Note: the PDK is modified. The flow below ran on IHP SG13G2 with a modified .lib file, in which the cells' delays, pin capacitances and power were randomly rescaled. The results are therefore not those of the original IHP SG13G2. The other PDK files (.lef, .gds, wire RC) are unchanged.

File: src/rtl/pipe_scoreboard_pkg.sv
// rtl/pipe_scoreboard_pkg.sv - shared types and constants for the pipeline hazard scoreboard
package pipe_scoreboard_pkg;

  localparam int REG_ADDR_W_DEF = 5;
  // Slot rd field is sized for the widest legal register index; narrower indices are zero-extended.
  localparam int RD_W_MAX = 8;
  // Forward select value meaning "take the operand from the register file".
  localparam int FWD_RF = 0;

  typedef struct packed {
    logic                valid;
    logic [RD_W_MAX-1:0] rd;
    logic                is_load;
  } slot_t;

  function automatic int sel_w(input int num_stages);
    return $clog2(num_stages + 1);
  endfunction

endpackage

File: src/rtl/pipe_scoreboard_sb_match.sv
// rtl/pipe_scoreboard_sb_match.sv - youngest-producer priority matcher for one source operand
module sb_match
  import pipe_scoreboard_pkg::*;
#(
  parameter int NUM_STAGES = 3,
  parameter int M_W        = 2
) (
  input  slot_t [NUM_STAGES-1:0] slots_i,
  input  logic  [RD_W_MAX-1:0]   rs_i,
  input  logic                   en_i,
  output logic                   hit_o,
  output logic  [M_W-1:0]        m_o,
  output logic                   is_load_o
);

  // Scan oldest to youngest so the lowest matching slot index is the one left standing.
  always_comb begin
    hit_o     = 1'b0;
    m_o       = '0;
    is_load_o = 1'b0;
    for (int k = NUM_STAGES - 1; k >= 0; k--) begin
      if (en_i && slots_i[k].valid && (slots_i[k].rd == rs_i)) begin
        hit_o     = 1'b1;
        m_o       = M_W'(k);
        is_load_o = slots_i[k].is_load;
      end
    end
  end

endmodule

File: src/rtl/pipe_scoreboard.sv
// rtl/pipe_scoreboard.sv - in-flight write tracker producing ID stall, forward selects and perf counters
module pipe_scoreboard
  import pipe_scoreboard_pkg::*;
#(
  parameter  int REG_ADDR_W = REG_ADDR_W_DEF,
  parameter  int NUM_STAGES = 3,
  parameter  int FWD_EN     = 1,
  parameter  int LOAD_LAT   = 1,
  parameter  int CNT_W      = 32,
  localparam int SEL_W      = sel_w(NUM_STAGES)
) (
  input  logic                  clk,
  input  logic                  reset,
  input  logic                  id_valid,
  input  logic [REG_ADDR_W-1:0] id_rs1,
  input  logic [REG_ADDR_W-1:0] id_rs2,
  input  logic                  id_rs1_used,
  input  logic                  id_rs2_used,
  input  logic [REG_ADDR_W-1:0] id_rd,
  input  logic                  id_reg_write,
  input  logic                  id_is_load,
  input  logic                  flush,
  output logic                  stall,
  output logic [SEL_W-1:0]      fwd_sel_rs1,
  output logic [SEL_W-1:0]      fwd_sel_rs2,
  output logic                  issue,
  output logic [CNT_W-1:0]      stall_cnt,
  output logic [CNT_W-1:0]      fwd_cnt
);

  slot_t [NUM_STAGES-1:0] slot_q, slot_d;
  logic [CNT_W-1:0]       stall_cnt_q, fwd_cnt_q;

  logic             hit1, hit2, ld1, ld2, haz1, haz2;
  logic [SEL_W-1:0] m1, m2;

  sb_match #(.NUM_STAGES(NUM_STAGES), .M_W(SEL_W)) u_match_rs1 (
    .slots_i   (slot_q),
    .rs_i      (RD_W_MAX'(id_rs1)),
    .en_i      (id_rs1_used && (id_rs1 != '0)),
    .hit_o     (hit1),
    .m_o       (m1),
    .is_load_o (ld1)
  );

  sb_match #(.NUM_STAGES(NUM_STAGES), .M_W(SEL_W)) u_match_rs2 (
    .slots_i   (slot_q),
    .rs_i      (RD_W_MAX'(id_rs2)),
    .en_i      (id_rs2_used && (id_rs2 != '0)),
    .hit_o     (hit2),
    .m_o       (m2),
    .is_load_o (ld2)
  );

  // Without bypassing any in-flight producer blocks; with it, only a load that is still too young.
  assign haz1 = hit1 && ((FWD_EN == 0) || (ld1 && (int'(m1) < LOAD_LAT)));
  assign haz2 = hit2 && ((FWD_EN == 0) || (ld2 && (int'(m2) < LOAD_LAT)));

  assign fwd_sel_rs1 = ((FWD_EN != 0) && hit1 && !haz1) ? (m1 + SEL_W'(1)) : SEL_W'(FWD_RF);
  assign fwd_sel_rs2 = ((FWD_EN != 0) && hit2 && !haz2) ? (m2 + SEL_W'(1)) : SEL_W'(FWD_RF);

  // Flush wins over stall so a killed ID instruction never holds the front end.
  assign stall = id_valid && !flush && (haz1 || haz2);
  assign issue = id_valid && !stall && !flush;

  assign stall_cnt = stall_cnt_q;
  assign fwd_cnt   = fwd_cnt_q;

  // Next slot vector: new tag enters EX (bubble unless a real write issues), everything else ages by one.
  always_comb begin
    slot_d[0].valid   = issue && id_reg_write && (id_rd != '0);
    slot_d[0].rd      = RD_W_MAX'(id_rd);
    slot_d[0].is_load = id_is_load;
    for (int k = 1; k < NUM_STAGES; k++) begin
      slot_d[k] = slot_q[k-1];
    end
  end

  // Slot shift register; async clear discards all in-flight tags.
  always_ff @(posedge clk or negedge reset) begin
    if (!reset) begin
      slot_q <= '0;
    end else begin
      slot_q <= slot_d;
    end
  end

  // Saturating performance counters: stalled cycles and issued instructions that used a bypass.
  always_ff @(posedge clk or negedge reset) begin
    if (!reset) begin
      stall_cnt_q <= '0;
      fwd_cnt_q   <= '0;
    end else begin
      if (stall && (stall_cnt_q != '1)) begin
        stall_cnt_q <= stall_cnt_q + CNT_W'(1);
      end
      if (issue && ((fwd_sel_rs1 != '0) || (fwd_sel_rs2 != '0)) && (fwd_cnt_q != '1)) begin
        fwd_cnt_q <= fwd_cnt_q + CNT_W'(1);
      end
    end
  end

endmodule

File: config.mk
export PLATFORM = ihp-sg13g2
export DESIGN_NAME = pipe_scoreboard
export DESIGN_NICKNAME = d
export VERILOG_FILES = /design/src/rtl/pipe_scoreboard_pkg.sv /design/src/rtl/pipe_scoreboard_sb_match.sv /design/src/rtl/pipe_scoreboard.sv
export SDC_FILE = /design/constraint.sdc
export NUM_CORES = 1
export LEC_CHECK = 0
export BUFFER_PORTS_ARGS = -buffer_cell sg13g2_buf_4
export CORE_ASPECT_RATIO = 1.25
export CORE_UTILIZATION = 25
export CTS_CLUSTER_SIZE = 7
export DETAILED_ROUTE_END_ITERATION = 16
export LIB_FILES = /design/modified/sg13g2_stdcell_typ_1p20V_25C.lib
export PLACE_DENSITY = 0.51
export SLEW_MARGIN = 20
export SYNTH_ARGS = -nofsm -noshare
export SYNTH_HDL_FRONTEND = slang
export SYNTH_HIERARCHICAL = 1
export SYNTH_SLANG_ARGS = --single-unit
export TNS_END_PERCENT = 30
File: constraint.sdc
create_clock -name clk -period 6.3 [get_ports clk]
set_input_delay 0.315 -clock clk [delete_from_list [all_inputs] [get_ports clk]]
set_output_delay 0.315 -clock clk [all_outputs]
set_load 0.02 [all_outputs]
File: ihp-sg13g2_excerpts/config.mk
# Excerpt of ihp-sg13g2/config.mk
# The design's config.mk overrides what is set with ?=.
export DONT_USE_CELLS += \
sg13g2_lgcp_1 \
sg13g2_sighold \
sg13g2_slgcp_1 \
sg13g2_dfrbp_2
export IO_PLACER_V ?= Metal2
export IO_PLACER_H ?= Metal3
export CORE_MARGIN ?= 17.5
export PLACE_DENSITY ?= 0.65
export MIN_ROUTING_LAYER    ?= Metal2
export MAX_ROUTING_LAYER    ?= Metal5
File: ihp-sg13g2_excerpts/tech.lef
# Excerpt of ihp-sg13g2/lef/sg13g2_tech.lef
LAYER Metal1
  TYPE ROUTING ;
  DIRECTION HORIZONTAL ;
  PITCH 0.42 ;
  WIDTH 0.16 ;
END Metal1
LAYER Metal2
  TYPE ROUTING ;
  DIRECTION VERTICAL ;
  PITCH 0.48 ;
  WIDTH 0.20 ;
END Metal2
LAYER Metal3
  TYPE ROUTING ;
  DIRECTION HORIZONTAL ;
  PITCH 0.42 ;
  WIDTH 0.20 ;
END Metal3
LAYER Metal4
  TYPE ROUTING ;
  DIRECTION VERTICAL ;
  PITCH 0.48 ;
  WIDTH 0.20 ;
END Metal4
LAYER Metal5
  TYPE ROUTING ;
  DIRECTION HORIZONTAL ;
  PITCH 0.42 ;
  WIDTH 0.20 ;
END Metal5
# Excerpt of ihp-sg13g2/lef/sg13g2_stdcell.lef
SITE CoreSite
  CLASS CORE ;
  SIZE 0.48 BY 3.78 ;
END CoreSite
File: ihp-sg13g2_excerpts/setRC.tcl
# Excerpt of ihp-sg13g2/setRC.tcl
# Resistance in kohm and capacitance in pF, per um of wire. Final timing uses extracted values instead.
set_layer_rc -layer Metal2 -resistance 2.53519E-03 -capacitance 1.69121E-04
set_layer_rc -layer Metal3 -resistance 1.54329E-03 -capacitance 1.82832E-04
set_layer_rc -layer Metal4 -resistance 6.31424E-04 -capacitance 1.66454E-04
set_layer_rc -layer Metal5 -resistance 6.84051E-04 -capacitance 8.57431E-05
set_wire_rc -signal -resistance 2.07259E-03 -capacitance 1.73072E-04
set_wire_rc -clock -resistance 2.48603E-03 -capacitance 1.44812E-04
File: ihp-sg13g2_excerpts/modified/cells.lib
/* Modified .lib (not the original IHP SG13G2 values) */
/* Excerpt of the modified library that the flow read. Cells: for some kinds of gate, the type with
   the most total area after synthesis of the first run. It also covers part of the worst setup path
   after layout of the first run. Some of that path's arcs have their delay table, with only the
   index points near the path's slews and loads. Of an arc's conditions, only those that set its
   delay on the path are kept. The other tables are samples, cut to their first index points.
   Everything else is left out. */
/* /design/modified/sg13g2_stdcell_typ_1p20V_25C.lib (modified) */
library (sg13g2_stdcell_typ_1p20V_25C) {
  delay_model : table_lookup;
  capacitive_load_unit (1,pf);
  leakage_power_unit : "1pW";
  time_unit : "1ns";
  voltage_unit : "1V";
  nom_voltage : 1.2;
  power_lut_template (POWER_7x7ds1) {
    variable_1 : input_transition_time;
    variable_2 : total_output_net_capacitance;
  }
  lu_table_template (TIMING_DELAY_7x7ds1) {
    variable_1 : input_net_transition;
    variable_2 : total_output_net_capacitance;
  }
  power_lut_template (passive_POWER_7x1ds1) {
    variable_1 : input_transition_time;
  }
  cell (sg13g2_a21oi_1) {
    area : 9.072;
    cell_leakage_power : 149.965;
    pin (Y) {
      direction : "output";
      function : "!((A1*A2)+B1)";
    }
    pin (A1) {
      direction : "input";
      capacitance : 0.00352629;
    }
    pin (A2) {
      direction : "input";
      capacitance : 0.0035679;
    }
    pin (B1) {
      direction : "input";
      capacitance : 0.0033676;
    }
  }
  cell (sg13g2_a22oi_1) {
    area : 10.8486;
    pin (Y) {
      direction : "output";
      function : "!((A1*A2)+(B1*B2))";
      timing () {
        related_pin : "B1";
        timing_sense : negative_unate;
        timing_type : combinational;
        when : "(A1 * !A2)";
        cell_rise (TIMING_DELAY_7x7ds1) {
          index_1 ("0.0966, 0.174");
          index_2 ("0.0234, 0.039");
          values ( \
            "0.213966, 0.299922", \
            "0.246652, 0.333302" \
          );
        }
      }
    }
    pin (A1) {
      direction : "input";
      capacitance : 0.00363122;
    }
    pin (A2) {
      direction : "input";
      capacitance : 0.00362196;
    }
    pin (B1) {
      direction : "input";
      capacitance : 0.00355431;
    }
    pin (B2) {
      direction : "input";
      capacitance : 0.00352801;
    }
  }
  cell (sg13g2_and4_1) {
    area : 14.5152;
    cell_leakage_power : 265.841;
    pin (X) {
      direction : "output";
      function : "(A*B*C*D)";
      timing () {
        related_pin : "C";
        timing_sense : positive_unate;
        timing_type : combinational;
        cell_rise (TIMING_DELAY_7x7ds1) {
          index_1 ("0.174, 0.3294");
          index_2 ("0.001, 0.0234");
          values ( \
            "0.224529, 0.326958", \
            "0.265633, 0.371883" \
          );
        }
      }
    }
    pin (A) {
      direction : "input";
      capacitance : 0.00248826;
    }
    pin (B) {
      direction : "input";
      capacitance : 0.00262058;
    }
    pin (C) {
      direction : "input";
      capacitance : 0.00261575;
    }
    pin (D) {
      direction : "input";
      capacitance : 0.00262411;
    }
  }
  cell (sg13g2_buf_1) {
    area : 7.2576;
    cell_leakage_power : 90.4599;
    pin (X) {
      direction : "output";
      function : "A";
      timing () {
        related_pin : "A";
        timing_sense : positive_unate;
        timing_type : combinational;
        cell_rise (TIMING_DELAY_7x7ds1) {
          index_1 ("0.174, 0.3294, 0.6408, 1.263");
          index_2 ("0.001, 0.0234, 0.039");
          values ( \
            "0.108977, 0.179318, 0.22506", \
            "0.139553, 0.212839, 0.258495", \
            "0.180659, 0.261458, 0.306723", \
            "0.235999, 0.330931, 0.376113" \
          );
        }
      }
    }
    pin (A) {
      direction : "input";
      capacitance : 0.00269343;
    }
  }
  cell (sg13g2_dfrbpq_1) {
    area : 48.9888;
    cell_leakage_power : 495.201;
    pin (Q) {
      direction : "output";
      function : "IQ";
      timing () {
        related_pin : "CLK";
        timing_sense : non_unate;
        timing_type : rising_edge;
        cell_fall (TIMING_DELAY_7x7ds1) {
          index_1 ("0.0186, 0.0966, 0.174");
          index_2 ("0.001, 0.0234");
          values ( \
            "0.239142, 0.324133", \
            "0.297436, 0.382622", \
            "0.336624, 0.421766" \
          );
        }
      }
    }
    pin (CLK) {
      direction : "input";
      capacitance : 0.00296356;
      internal_power () {
        rise_power (passive_POWER_7x1ds1) {
          index_1 ("0.0186, 0.0966");
          values ( \
            "0.00872697, 0.0084218" \
          );
        }
      }
    }
    pin (D) {
      direction : "input";
      capacitance : 0.00151899;
    }
    pin (RESET_B) {
      direction : "input";
      capacitance : 0.00544273;
    }
    ff (IQ,IQN) {
      clear : "RESET_B'";
      clocked_on : "CLK";
      next_state : "D";
    }
  }
  cell (sg13g2_inv_1) {
    area : 5.4432;
    cell_leakage_power : 99.5451;
    pin (Y) {
      direction : "output";
      function : "!(A)";
      timing () {
        related_pin : "A";
        timing_sense : negative_unate;
        timing_type : combinational;
        cell_rise (TIMING_DELAY_7x7ds1) {
          index_1 ("0.0186, 0.0966");
          index_2 ("0.001, 0.0234, 0.039");
          values ( \
            "0.0195365, 0.0806521, 0.12173", \
            "0.0378417, 0.12101, 0.163725" \
          );
        }
      }
    }
    pin (A) {
      direction : "input";
      capacitance : 0.00346961;
    }
  }
  cell (sg13g2_nand2b_2) {
    area : 14.5152;
    pin (Y) {
      direction : "output";
      function : "!(!A_N*B)";
      timing () {
        related_pin : "B";
        timing_sense : negative_unate;
        timing_type : combinational;
        cell_fall (TIMING_DELAY_7x7ds1) {
          index_1 ("0.174, 0.3294");
          index_2 ("0.001, 0.0468, 0.078");
          values ( \
            "0.0807262, 0.276382, 0.372304", \
            "0.101994, 0.352021, 0.463943" \
          );
        }
      }
    }
    pin (A_N) {
      direction : "input";
      capacitance : 0.00224367;
    }
    pin (B) {
      direction : "input";
      capacitance : 0.00572797;
    }
  }
  cell (sg13g2_nand3_1) {
    area : 9.072;
    cell_leakage_power : 139.496;
    pin (Y) {
      direction : "output";
      function : "!(A*B*C)";
      internal_power () {
        related_pin : "C";
        rise_power (POWER_7x7ds1) {
          index_1 ("0.0186, 0.0966, 0.174");
          index_2 ("0.001, 0.0234");
          values ( \
            "0.00193255, 0.00194234", \
            "0.00175809, 0.00185467", \
            "0.0018073, 0.00180832" \
          );
        }
      }
    }
    pin (A) {
      direction : "input";
      capacitance : 0.00293737;
    }
    pin (B) {
      direction : "input";
      capacitance : 0.00306968;
    }
    pin (C) {
      direction : "input";
      capacitance : 0.00303875;
    }
  }
  cell (sg13g2_nor3_1) {
    area : 9.072;
    cell_leakage_power : 106.494;
    pin (Y) {
      direction : "output";
      function : "!(A+B+C)";
    }
    pin (A) {
      direction : "input";
      capacitance : 0.00448636;
    }
    pin (B) {
      direction : "input";
      capacitance : 0.00450317;
    }
    pin (C) {
      direction : "input";
      capacitance : 0.00431915;
    }
  }
  cell (sg13g2_nor4_1) {
    area : 10.8864;
    pin (Y) {
      direction : "output";
      function : "!(A+B+C+D)";
      timing () {
        related_pin : "A";
        timing_sense : negative_unate;
        timing_type : combinational;
        cell_rise (TIMING_DELAY_7x7ds1) {
          index_1 ("0.0966, 0.174");
          index_2 ("0.001, 0.0234, 0.039");
          values ( \
            "0.153865, 0.445454, 0.64583", \
            "0.172233, 0.4665, 0.667274" \
          );
        }
      }
    }
    pin (A) {
      direction : "input";
      capacitance : 0.00445026;
    }
    pin (B) {
      direction : "input";
      capacitance : 0.00447447;
    }
    pin (C) {
      direction : "input";
      capacitance : 0.00442877;
    }
    pin (D) {
      direction : "input";
      capacitance : 0.00422056;
    }
  }
  cell (sg13g2_o21ai_1) {
    area : 9.072;
    cell_leakage_power : 210.222;
    pin (Y) {
      direction : "output";
      function : "!((A1+A2)*B1)";
      timing () {
        related_pin : "A1";
        timing_sense : negative_unate;
        timing_type : combinational;
        cell_rise (TIMING_DELAY_7x7ds1) {
          index_1 ("0.0186, 0.0966, 0.174");
          index_2 ("0.001, 0.0234");
          values ( \
            "0.0634994, 0.212446", \
            "0.0905809, 0.24323", \
            "0.10819, 0.269577" \
          );
        }
      }
    }
    pin (A1) {
      direction : "input";
      capacitance : 0.00418072;
    }
    pin (A2) {
      direction : "input";
      capacitance : 0.00414234;
    }
    pin (B1) {
      direction : "input";
      capacitance : 0.00397994;
    }
  }
  cell (sg13g2_or4_1) {
    area : 14.5152;
    cell_leakage_power : 204.78;
    pin (X) {
      direction : "output";
      function : "(A+B+C+D)";
      timing () {
        related_pin : "A";
        timing_sense : positive_unate;
        timing_type : combinational;
        cell_rise (TIMING_DELAY_7x7ds1) {
          index_1 ("0.0186, 0.0966");
          index_2 ("0.001, 0.0234, 0.039");
          values ( \
            "0.0776825, 0.15777, 0.208582", \
            "0.127224, 0.207136, 0.257966" \
          );
        }
      }
    }
    pin (A) {
      direction : "input";
      capacitance : 0.00333833;
    }
    pin (B) {
      direction : "input";
      capacitance : 0.00322132;
    }
    pin (C) {
      direction : "input";
      capacitance : 0.00317906;
    }
    pin (D) {
      direction : "input";
      capacitance : 0.00307315;
    }
  }
  cell (sg13g2_tielo) {
    area : 7.2576;
    cell_leakage_power : 72.8885;
    pin (L_LO) {
      direction : "output";
      function : "0";
    }
  }
  cell (sg13g2_xnor2_1) {
    area : 14.5152;
    cell_leakage_power : 331.104;
    pin (Y) {
      direction : "output";
      function : "!(A^B)";
      timing () {
        related_pin : "B";
        timing_sense : positive_unate;
        timing_type : combinational;
        when : "A";
        cell_fall (TIMING_DELAY_7x7ds1) {
          index_1 ("0.0966, 0.174, 0.3294");
          index_2 ("0.001, 0.0234");
          values ( \
            "0.166333, 0.316194", \
            "0.199597, 0.351309", \
            "0.247288, 0.403222" \
          );
        }
      }
      internal_power () {
        related_pin : "B";
        rise_power (POWER_7x7ds1) {
          index_1 ("0.0186, 0.0966, 0.174");
          index_2 ("0.001, 0.0234");
          values ( \
            "0.00875013, 0.00871376", \
            "0.00837922, 0.00855263", \
            "0.00838536, 0.00856797" \
          );
        }
      }
    }
    pin (A) {
      direction : "input";
      capacitance : 0.00843268;
    }
    pin (B) {
      direction : "input";
      capacitance : 0.00763247;
    }
  }
}
(results with the modified .lib)
; ---- The excerpt's cells in the synthesized netlist of the first run
[synth_cells_by_type]
columns = lib_cell, n, area_um2
row1 = dfrbpq_1, 85, 4164.0
row2 = xnor2_1, 71, 1030.6
row3 = nand3_1, 37, 335.7
row4 = and4_1, 11, 159.7
row5 = nor3_1, 16, 145.2
row6 = a21oi_1, 11, 99.8
row7 = inv_1, 16, 87.1
row8 = or4_1, 5, 72.6
row9 = nor4_1, 6, 65.3
row10 = a22oi_1, 4, 43.4
row11 = o21ai_1, 3, 27.2
row12 = buf_1, 2, 14.5
row13 = nand2b_2, 1, 14.5
row14 = tielo, 1, 7.3
row15 = other types (16), 135, 1486.0
row16 = all cells, 404, 7752.8

; ---- Worst setup path after layout of the first run, arc by arc
; Extracted parasitics: loads include the wires, and delays are computed at the effective capacitance, not at the whole load.
[layout_path_start]
path_type = reg2reg
launch_clock_arrival_ns = 0.3385
[layout_arcs]
columns = lib_cell, arc, edge_in_out, wire_delay_in_ns, in_slew_ns, load_cap_pF, arc_delay_ns, t_out_ns
row1 = dfrbpq_1, CLK to Q, rise to fall, 0.0000, 0.0321, 0.0177, 0.3126, 0.6510
row2 = xor2_1, B to X, fall to fall, 0.0002, 0.0964, 0.0056, 0.2001, 0.8513
row3 = nor4_1, A to Y, fall to rise, 0.0000, 0.1108, 0.0084, 0.2544, 1.1057
row4 = and4_1, C to X, rise to rise, 0.0001, 0.2188, 0.0083, 0.2701, 1.3759
row5 = nand4_1, D to Y, rise to fall, 0.0001, 0.0718, 0.0098, 0.2301, 1.6062
row6 = nor3_1, C to Y, fall to rise, 0.0001, 0.1872, 0.0198, 0.3104, 1.9166
row7 = nor2b_1, A to Y, rise to fall, 0.0002, 0.3143, 0.0106, 0.1358, 2.0527
row8 = a22oi_1, B1 to Y, fall to rise, 0.0001, 0.1002, 0.0286, 0.2438, 2.2966
row9 = nand2b_2, B to Y, rise to fall, 0.0006, 0.2546, 0.0484, 0.3201, 2.6173
row10 = nor3_1, A to Y, fall to rise, 0.0017, 0.2520, 0.0257, 0.3977, 3.0167
row11 = buf_1, A to X, rise to rise, 0.0004, 0.3837, 0.0340, 0.2522, 3.2692
row12 = nand4_1, C to Y, rise to fall, 0.0003, 0.1532, 0.0089, 0.2470, 3.5165
row13 = xnor2_1, B to Y, fall to fall, 0.0001, 0.2040, 0.0029, 0.2220, 3.7386
[layout_capture]
t_arrival_ns = 3.7387
required_ns = 6.4315
setup_slack_ns = 2.6928

(results with the modified .lib)
==> results of run 1 <==
==> worst paths after layout <==
| kind | endpoint | slack, ps | cells past startpoint |
|---|---|---|---|
| worst max-delay path | fwd_cnt[15] | 2690 | 12 |
| worst min-delay path | slot_d[11] | 90 | 1 |
| worst max register to register | fwd_cnt[15] | 2690 | 12 |
| worst min register to register | slot_q[29] | 360 | 0 |
| max in group asynchronous | fwd_cnt[18] | 4910 | 5 |
| min in group asynchronous | stall_cnt[18] | 250 | 1 |
==> logic make-up (layout without fill, tap and decap cells) <==
kind of cell    count (synthesis)  in the layout  synth area share, %
other cells                     1             36              0.09361
simple gates                  177            177                23.05
xor+xnor                      104            104                19.47
flops                          85             85                53.71
buf+inv                        18            151                1.311
compound gates                 19             19                2.362
==> layout by cell type, fill, tap and decap left out, drive strengths merged, types with 8 or more instances in the layout <==
cell type	instances
a21oi	11
and2	10
and3	8
and4	11
buf	135
dfrbpq	85
inv	16
nand2	19
nand3	37
nand4	27
nor2	13
nor2b	10
nor3	17
nor4	8
tielo	36
xnor2	71
xor2	33
==> cell type report <==
type | instances | share of cell area, %
sequential | 85 | 40.48
inverter | 16 | 0.8467
tie | 36 | 2.540
multi-input combinational | 300 | 33.83
timing repair buffer | 107 | 14.04
clock buffer | 28 | 8.255
==> stage by stage <==
step	hold WS, ps	cells	power [W]
after floorplan	320.4	439	0.0006072
after global placement	351.4	544	0.0006357
after detailed placement	350.9	544	0.0006357
after CTS	74.07	572	0.001410
after global routing	44.97	572	0.001439
final	86.88	572	0.001397
==> worst register-to-register path, stage delays in order, from the launching register on <==
cell	delay, ps
dfrbpq_1	310
xor2_1	200
nor4_1	250
and4_1	270
nand4_1	230
nor3_1	310
nor2b_1	140
a22oi_1	240
nand2b_2	320
nor3_1	400
buf_1	250
nand4_1	250
xnor2_1	220
==> registers in the layout, indices dropped and copies added, names as in the netlist <==
name,flops
stall_cnt,32
slot_q,7
slot_d,14
fwd_cnt,32
==> metal layers <==
layer / routed length [um] / GRT usage [%]
Metal5: 3 / 0
Metal4: 66 / 0
Metal3: 5994 / 6.833
Metal2: 9575 / 13.48
==> where the power goes <==
| group | internal (W) | switching [W] |
|---|---|---|
| sequential | 0.000575 | 0.00000459 |
| clock | 0.000570 | 0.000196 |
| combinational | 0.0000241 | 0.0000268 |
| total | 0.00117 | 0.000227 |
==> run metrics, run 1 <==
outcome finished, violations left; failing checks fanout limit; vias in the first global route about 3500; hold buffers post-CTS 0; via count 3229; Total Routed Length 15.64 mm; clock latency on the worst-skew pair 340 ps; Max H-tree Level 4; Clock Pin Slew Worst Setup and Hold Paths 30 ps; Final HPWL DP 12.58 mm; Design Area, Final 0.01029 mm^2; maximum achievable frequency 0.2772 GHz; Critical Path RT around 6400 ps; top post-synthesis cells by area dfrbpq_1 54%, xnor2_1 13%, xor2_1 6.2%; Final Hold Fails 0; vias per inst 5.645; Post-CTS Setup Inserts 0; max-slew violation count 0; post-cts resize count 0; Worst-Margin Slew 533.9 ps; delay-heaviest family, CP simple AND/OR/NAND/NOR gates; Crit Path Category flip-flop to flip-flop; Area Growth Syn to Fin 32.67%; max-fanout violation count 1; critical path's largest stage delay approximately 400 ps; DIE HEIGHT 231.9 um; count leader, synth dfrbpq_1; register area share after synthesis 53.71%; CTS root buffer buf_8; synthesized instance count ~400; Final Core Density 33.99%; Cell Rows just over 50; maxcap violations 0; period utilization 57.26%; critical hold path startpoint id_rd[0]; syn avg cell area 19.19 um^2; Hold Path Class input pin to flip-flop; drt pass-1 iters 4; largest net degree at the start of global routing 17; GRT Residual Overflow 0; final setup margin 2693 ps; WL/cell 27.34 um; CTS buffer count 17; leading area contributor after synthesis dfrbpq_1; synth unique cells 30; Total GRT Usage 4.923%; clk buf depth 2; flops & latches, synth 85; critical-path cell list xor2_1 > nor4_1 > and4_1 > nand4_1 > nor3_1 > nor2b_1 > a22oi_1 > nand2b_2 > nor3_1 > buf_1 > nand4_1 > xnor2_1; Final Setup Violations 0; Ports 93; port bufs 92; GPL Wtd Cong 0.4955; CTS tree built; die area 0.04464 mm^2; Critical R2R Launch slot_q[22]; CP Max Fanout 8; Startpoint Class flip-flop; fillers 1970; minimum clock period 3607 ps; Antenna Cells 0; worst setup path startpoint slot_q[22]; Most used DFF post-synth dfrbpq_1; Initial Util 25.62%; post-synth top area share between 50% and 60%; Slowest cell on crit path nor3_1; CP Capture Type flip-flop; final-stage net count 586; post-route ant nets 0; Die W between 150 and 200 um; Multi-input gate area roughly 0.0035 mm^2; CP Data Arrival Time 3740 ps; TNS Setup 0 ps; fraction of layout cells with a size suffix above 1 roughly 22%; core area 0.03026 mm^2; Clock Skew 8.069 ps; Residual DRC 0; Well-Tap Cells 0; Post-Place Setup Slack 2601 ps; First DRT Iteration DRCs 134; global-route wire length before repair 24.65 mm; maximum vdd drop 2.066 mV; unrepaired setup endpoints after global routing no; synthesized cell area roughly 0.0078 mm^2; initial antenna violation count 0; Ys Warns 5; pwr dens about 140 mW/mm^2; cell area after placement 0.009437 mm^2; Seq. cell area 0.004164 mm^2; synth cell count leaders 85 x dfrbpq_1, 71 x xnor2_1, 37 x nand3_1, 33 x xor2_1, 27 x nand4_1; worst rel slew slack roughly four fifths; LEAKAGE 1623 nW; clk sinks 85; WP buf/inv 1
(Power assumes the default switching activity.)
==> inputs of run 2 (changes only) <==
Clock period 6.3 ns to 3.44 ns, I/O delays scaled along.
(results with the modified .lib)
==> run 2 against run 1 <==
Net effect:
- the run still ends with fanout limit unresolved
- critical path depth rose by 1
- first-iteration DRC count fell by 11%
- count of clock-buffer cells in the layout did not move
- clock skew fell by 1.7 ps
- register-to-register slack got worse by 2400 ps
- wire length rose by 1.6%
- maximum frequency rose by 16%
- critical path type unchanged
- critical endpoint unchanged
- largest cell class unchanged
- largest power group unchanged
==> run metrics, run 2 (synthesized netlist as in run 1, its figures left out) <==
maximum achievable frequency 0.3226 GHz (was 0.2772 GHz); CP Data Arrival Time 3240 ps (was 3740 ps); critical-path cell list xor2_1 > nor4_1 > and4_1 > nand4_1 > nor3_2 > nor2b_1 > a22oi_1 > nand2b_2 > buf_2 > nor3_1 > buf_1 > nand4_1 > xnor2_1 (was xor2_1 > nor4_1 > and4_1 > nand4_1 > nor3_1 > nor2b_1 > a22oi_1 > nand2b_2 > nor3_1 > buf_1 > nand4_1 > xnor2_1); most common cell after layout, fill and taps aside buf_4 (unchanged); vias per inst 5.623 (was 5.645); period utilization 90.12% (was 57.26%); GRT Residual Overflow 0 (unchanged); worst setup path startpoint slot_q[22] (unchanged); cell mode on critical path nand4_1; Well-Tap Cells 0 (unchanged); Critical R2R Launch slot_q[22] (unchanged); Cell Rows 51 (unchanged); fillers 1940 (was 1970); Metal3 Wirelength 6.015 mm (was 5.994 mm); die area 0.04464 mm^2 (unchanged); CTS tree built (unchanged); core area 0.03026 mm^2 (unchanged); fraction of layout cells with a size suffix above 1 22.77% (was 22.38%); maxcap violations 0 (unchanged); drt pass-1 iters 4 (unchanged); critical path's largest stage delay 310 ps (was 400 ps); critical hold path startpoint id_reg_write (was id_rd[0]); Area Growth Syn to Fin 34.87% (was 32.67%); CP Capture Type flip-flop (unchanged); Max H-tree Level 4 (unchanged); LEAKAGE 1618 nW (was 1623 nW); CP Max Fanout 8 (unchanged); initial antenna violation count 0 (unchanged); clk buf depth 2 (unchanged); pwr dens 245.6 mW/mm^2 (was 135.9 mW/mm^2); Total GRT Usage 4.976% (was 4.923%); WL/cell 27.22 um (was 27.34 um); max-slew violation count 0 (unchanged); Crit Path Category flip-flop to flip-flop (unchanged); TNS Setup 0 ps (unchanged); Multi-input gate area 0.003505 mm^2 (was 0.003480 mm^2); Die W 192.5 um (unchanged); CTS buffer count 17 (unchanged); internal reg-to-reg setup slack 340 ps (was 2690 ps); Total Routed Length 15.90 mm (was 15.64 mm); largest net degree at the start of global routing 17 (unchanged); vias in the first global route 3580 (was 3473); failing checks fanout limit (unchanged); DIE HEIGHT 231.9 um (unchanged); Clock Skew 6.349 ps (was 8.069 ps); Metal4 WL 68 um (was 66 um); post-route ant nets 0 (unchanged); Post-CTS Setup Inserts 0 (unchanged); delay-heaviest family, CP simple AND/OR/NAND/NOR gates (unchanged); Seq. cell area 0.004164 mm^2 (unchanged); final-stage net count 598 (was 586); Final Hold Fails 0 (unchanged); Antenna Cells 0 (unchanged); First DRT Iteration DRCs 119 (was 134); Hold Path Class input pin to flip-flop (unchanged); overall power 0.002568 W (was 0.001397 W); Critical Path RT 3580 ps (was 6430 ps); worst rel slew slack 80.67% (was 78.71%); outcome finished, violations left (unchanged); CTS root buffer buf_8 (unchanged); GPL Wtd Cong 0.5002 (was 0.4955); port bufs 92 (unchanged); maximum vdd drop 4.276 mV (was 2.066 mV); minimum clock period 3100 ps (was 3607 ps); DR top layer Metal4 (was Metal5); Residual DRC 0 (unchanged); Startpoint Class flip-flop (unchanged); global-route wire length before repair 25.01 mm (was 24.65 mm); Initial Util 25.62% (unchanged); Worst-Margin Slew 484.7 ps (was 533.9 ps); max-fanout violation count 1 (unchanged); clk sinks 85 (unchanged); Final Setup Violations 0 (unchanged); Slowest cell on crit path dfrbpq_1 (was nor3_1); Clock Pin Slew Worst Setup and Hold Paths 30 ps (about the same); unrepaired setup endpoints after global routing no (unchanged); clock latency on the worst-skew pair 340 ps (about the same); wl on Metal2 9.812 mm (was 9.575 mm); Ports 93 (unchanged); Final HPWL DP 12.72 mm (was 12.58 mm); WP buf/inv 2 (was 1); leading cell types in the layout, fill and taps excluded 92 x buf_4, 85 x dfrbpq_1, 71 x xnor2_1 (unchanged); via count 3284 (was 3229)
[run 2: cell count changes in the layout (fill, tap and decap cells not counted), sizes merged]
| cell | delta |
|---|---|
| dlygate4sd3 | +6 |
| buf | +6 |
[run 2: power by group]
part	internal, W	total (W)	switching [W]
clock	0.00104	0.00141	0.000362
combinational	0.0000498	0.000101	0.0000513
sequential	0.00105	0.00106	0.00000804
total	0.00215	0.00257	0.000421
[run 2: final cells by class]
class | count | share of cell area, %
Inverter | 16 | 0.8329
Tie cell | 36 | 2.499
Clock buffer | 28 | 8.121
Sequential cell | 85 | 39.82
Multi-Input combinational cell | 300 | 33.52
Timing Repair Buffer | 119 | 15.20
[run 2: what timing repair did]
action | 4_1_cts | 5_1_grt
setup endpoints to repair | 0 | 27
endpoints found under the hold margin | 6 | 0
hold buffers | 6 | 0
resized for setup | 0 | 3
[run 2: worst reg2reg max path: stages (launching register included)]
cell      delay [ps]
dfrbpq_1         310
xor2_1           200
nor4_1           230
and4_1           270
nand4_1          250
nor3_2           190
nor2b_1          100
a22oi_1          210
nand2b_2         100
buf_2            160
nor3_1           180
buf_1            210
nand4_1          260
xnor2_1          220
[run 2: final timing paths]
| kind | end | cells past startpoint |
|---|---|---|
| worst min register to register | slot_q[29] | 0 |
| worst min-delay path | slot_d[19] | 3 |
| max in group asynchronous | fwd_cnt[25] | 5 |
| worst max register to register | fwd_cnt[15] | 13 |
| min in group asynchronous | slot_d[13] | 1 |
| worst max-delay path | fwd_cnt[15] | 13 |
[run 2: layer usage]
| metal | GRT usage (%) | vias up |
|---|---|---|
| Metal1 | - | 1803 |
| Metal2 | 13.77 | 1461 |
| Metal3 | 6.787 | 20 |
| Metal4 | 0 | 0 |
| Metal5 | 0 | - |
[run 2: stage by stage]
stage	hold slack [ps]	setup WS, ps	std cells	util (%)	area [um^2]
after floorplan	222.0	445.8	439	-	8007
after global placement	292.5	178.2	550	31.34	9484
after detailed placement	292.8	139.6	550	31.34	9484
after CTS	61.13	122.3	584	34.47	10430
after global routing	58.43	17.29	584	34.56	10460
final	72.49	339.7	584	34.56	10460
==> inputs of run 3 (changes only) <==
Settings changed: RECOVER_POWER set to 50.
(results with the modified .lib)
==> run 3 against run 2 <==
Net effect:
- the run still ends with fanout limit unresolved
- worst hold slack better by 2.6 ps
- clock skew about the same
- sequential power about the same
- core utilization down 0.58 points
- via count up 0.33%
- wire length about the same
- count of clock-buffer cells in the layout unchanged
- combinational power about the same
- setup slack about the same
- largest cell class unchanged
- highest routed layer unchanged
==> run metrics, run 3 (synthesized netlist as in run 1, its figures left out) <==
CP Max Fanout 8 (unchanged); WL/cell 27.23 um (was 27.22 um); leading cell types in the layout, fill and taps excluded 85 x dfrbpq_1, 71 x xnor2_1, 62 x buf_4 (was 92 x buf_4, 85 x dfrbpq_1, 71 x xnor2_1); Seq. cell area 0.004164 mm^2 (unchanged); Final Setup Violations 0 (unchanged); Critical Path RT 3580 ps (about the same); failing checks fanout limit (unchanged); Residual DRC 0 (unchanged); drt pass-1 iters 4 (unchanged); cell mode on critical path nand4_1 (unchanged); Final HPWL DP 12.72 mm (unchanged); Post-CTS Setup Inserts 0 (unchanged); pwr dens 249.7 mW/mm^2 (was 245.6 mW/mm^2); maximum achievable frequency 0.3225 GHz (was 0.3226 GHz); most common cell after layout, fill and taps aside dfrbpq_1 (was buf_4); max-fanout violation count 1 (unchanged); Worst-Margin Slew 480.8 ps (was 484.7 ps); fraction of layout cells with a size suffix above 1 17.47% (was 22.77%); unrepaired setup endpoints after global routing no (unchanged); clock latency on the worst-skew pair 340 ps (about the same); Cell Rows 51 (unchanged); minimum clock period 3100 ps (about the same); Total Routed Length 15.90 mm (about the same); Sw Pwr 0.0004210 W (about the same); final-stage net count 598 (unchanged); critical path's largest stage delay 310 ps (about the same); Die W 192.5 um (unchanged); GRT Residual Overflow 0 (unchanged); Final Core Density 33.97% (was 34.56%); Startpoint Class flip-flop (unchanged); CTS tree built (unchanged); combinational power share 3.9% (about the same); Post-Layout Cell Count 584 (unchanged); Well-Tap Cells 0 (unchanged); Power Internal 0.002144 W (was 0.002146 W); GPL Wtd Cong 0.5002 (unchanged); via count 3295 (was 3284); clk sinks 85 (unchanged); fillers 1957 (was 1940); worst rel slew slack 80.82% (was 80.67%); largest net degree at the start of global routing 17 (unchanged); critical-path cell list xor2_1 > nor4_1 > and4_1 > nand4_1 > nor3_2 > nor2b_1 > a22oi_1 > nand2b_2 > buf_2 > nor3_1 > buf_1 > nand4_1 > xnor2_1 (unchanged); CP Capture Type flip-flop (unchanged); Crit Path Category flip-flop to flip-flop (unchanged); First DRT Iteration DRCs 130 (was 119); Total GRT Usage 4.976% (unchanged); post-route ant nets 0 (unchanged); outcome finished, violations left (unchanged); initial antenna violation count 0 (unchanged); period utilization 90.13% (was 90.12%); LEAKAGE 1625 nW (was 1618 nW); Slowest cell on crit path dfrbpq_1 (unchanged); Final Hold Fails 0 (unchanged); maximum vdd drop 4.274 mV (was 4.276 mV); max-slew violation count 0 (unchanged); vias in the first global route 3580 (unchanged); Area Growth Syn to Fin 32.60% (was 34.87%); die area 0.04464 mm^2 (unchanged); DIE HEIGHT 231.9 um (unchanged); Net Sw Frac 16.40% (was 16.39%); Antenna Cells 0 (unchanged); global-route wire length before repair 25.01 mm (unchanged); Ports 93 (unchanged); Hold Path Class input pin to flip-flop (unchanged); CTS buffer count 17 (unchanged); Clock Skew 6.264 ps (was 6.349 ps); dpl cells 550 (unchanged); Clk network pwr share 54.8% (about the same); Max H-tree Level 4 (unchanged); register share of total power 41.3% (about the same); Clock Pin Slew Worst Setup and Hold Paths 30 ps (about the same); CTS root buffer buf_8 (unchanged); TNS Setup 0 ps (unchanged); port bufs 92 (unchanged); clk buf depth 2 (unchanged); delay-heaviest family, CP simple AND/OR/NAND/NOR gates (unchanged); maxcap violations 0 (unchanged); Initial Util 25.62% (unchanged); Multi-input gate area 0.003505 mm^2 (unchanged); CP Data Arrival Time 3240 ps (about the same); vias per inst 5.642 (was 5.623); WP buf/inv 2 (unchanged); core area 0.03026 mm^2 (unchanged); Fin Hold WS 75.11 ps (was 72.49 ps)
==> run 3: cell count changes in the layout (fill, tap and decap cells not counted), sizes merged <==
cell / delta
buf: -6
dlygate4sd2: +6
==> run 3: area by class of cell <==
cell class              count  area share (%)
multi-input cells         300           34.10
clock buffers              28           8.260
inverters                  16          0.8472
repair buffers            119           13.75
tie cells                  36           2.541
flip-flops and latches     85           40.50
==> run 3: power groups by stage <==
stage	sequential (W)	clock, W	combinational (W)
2_1_floorplan	0.00107	0	0.0000419
3_3_place_gp	0.00107	0	0.0000938
3_5_place_dp	0.00107	0	0.0000938
4_1_cts	0.00106	0.00143	0.0000998
5_1_grt	0.00106	0.00147	0.000109
6_report	0.00106	0.00141	0.0000994
==> run 3: routing by layer <==
layer   track usage [%]  wire, um  up-vias
Metal1                -         -     1801
Metal2            13.77      9753     1472
Metal3            6.787      6054       22
Metal4                0        93        0
Metal5                0         0        -
==> run 3: tightest hold or removal path, delay by kind of cell <==
kind | cells | cell delay [ps]
AO/OA/AOI/OAI | 1 | 80
buffers and inverters | 1 | 60
AND/OR/NAND/NOR | 1 | 50
==> run 3: worst paths after layout <==
kind | startpoint | end | slack [ps] | depth (start not counted)
min in group asynchronous | reset | slot_d[13] | 270 | 1
min | id_reg_write | slot_d[19] | 80 | 3
max | slot_q[22] | fwd_cnt[15] | 340 | 13
min reg2reg | slot_d[29] | slot_q[29] | 360 | 0
max reg2reg | slot_q[22] | fwd_cnt[15] | 340 | 13
max in group asynchronous | reset | fwd_cnt[25] | 2060 | 5
==> run 3: metrics by stage <==
stage	worst slack (ps)	instance area [um^2]	power (W)
floorplan	445.8	8007	0.001112
global placement	178.2	9484	0.001165
detailed placement	139.6	9484	0.001165
CTS	122.3	10430	0.002591
global route	17.29	10280	0.002641
finish	339.6	10280	0.002567
==> run 3: what timing repair did <==
item / CTS / global route
setup endpoints to repair: 0 / 27
resized for setup: 0 / 3
hold buffers: 6 / 0
hold endpoints to repair: 6 / 0
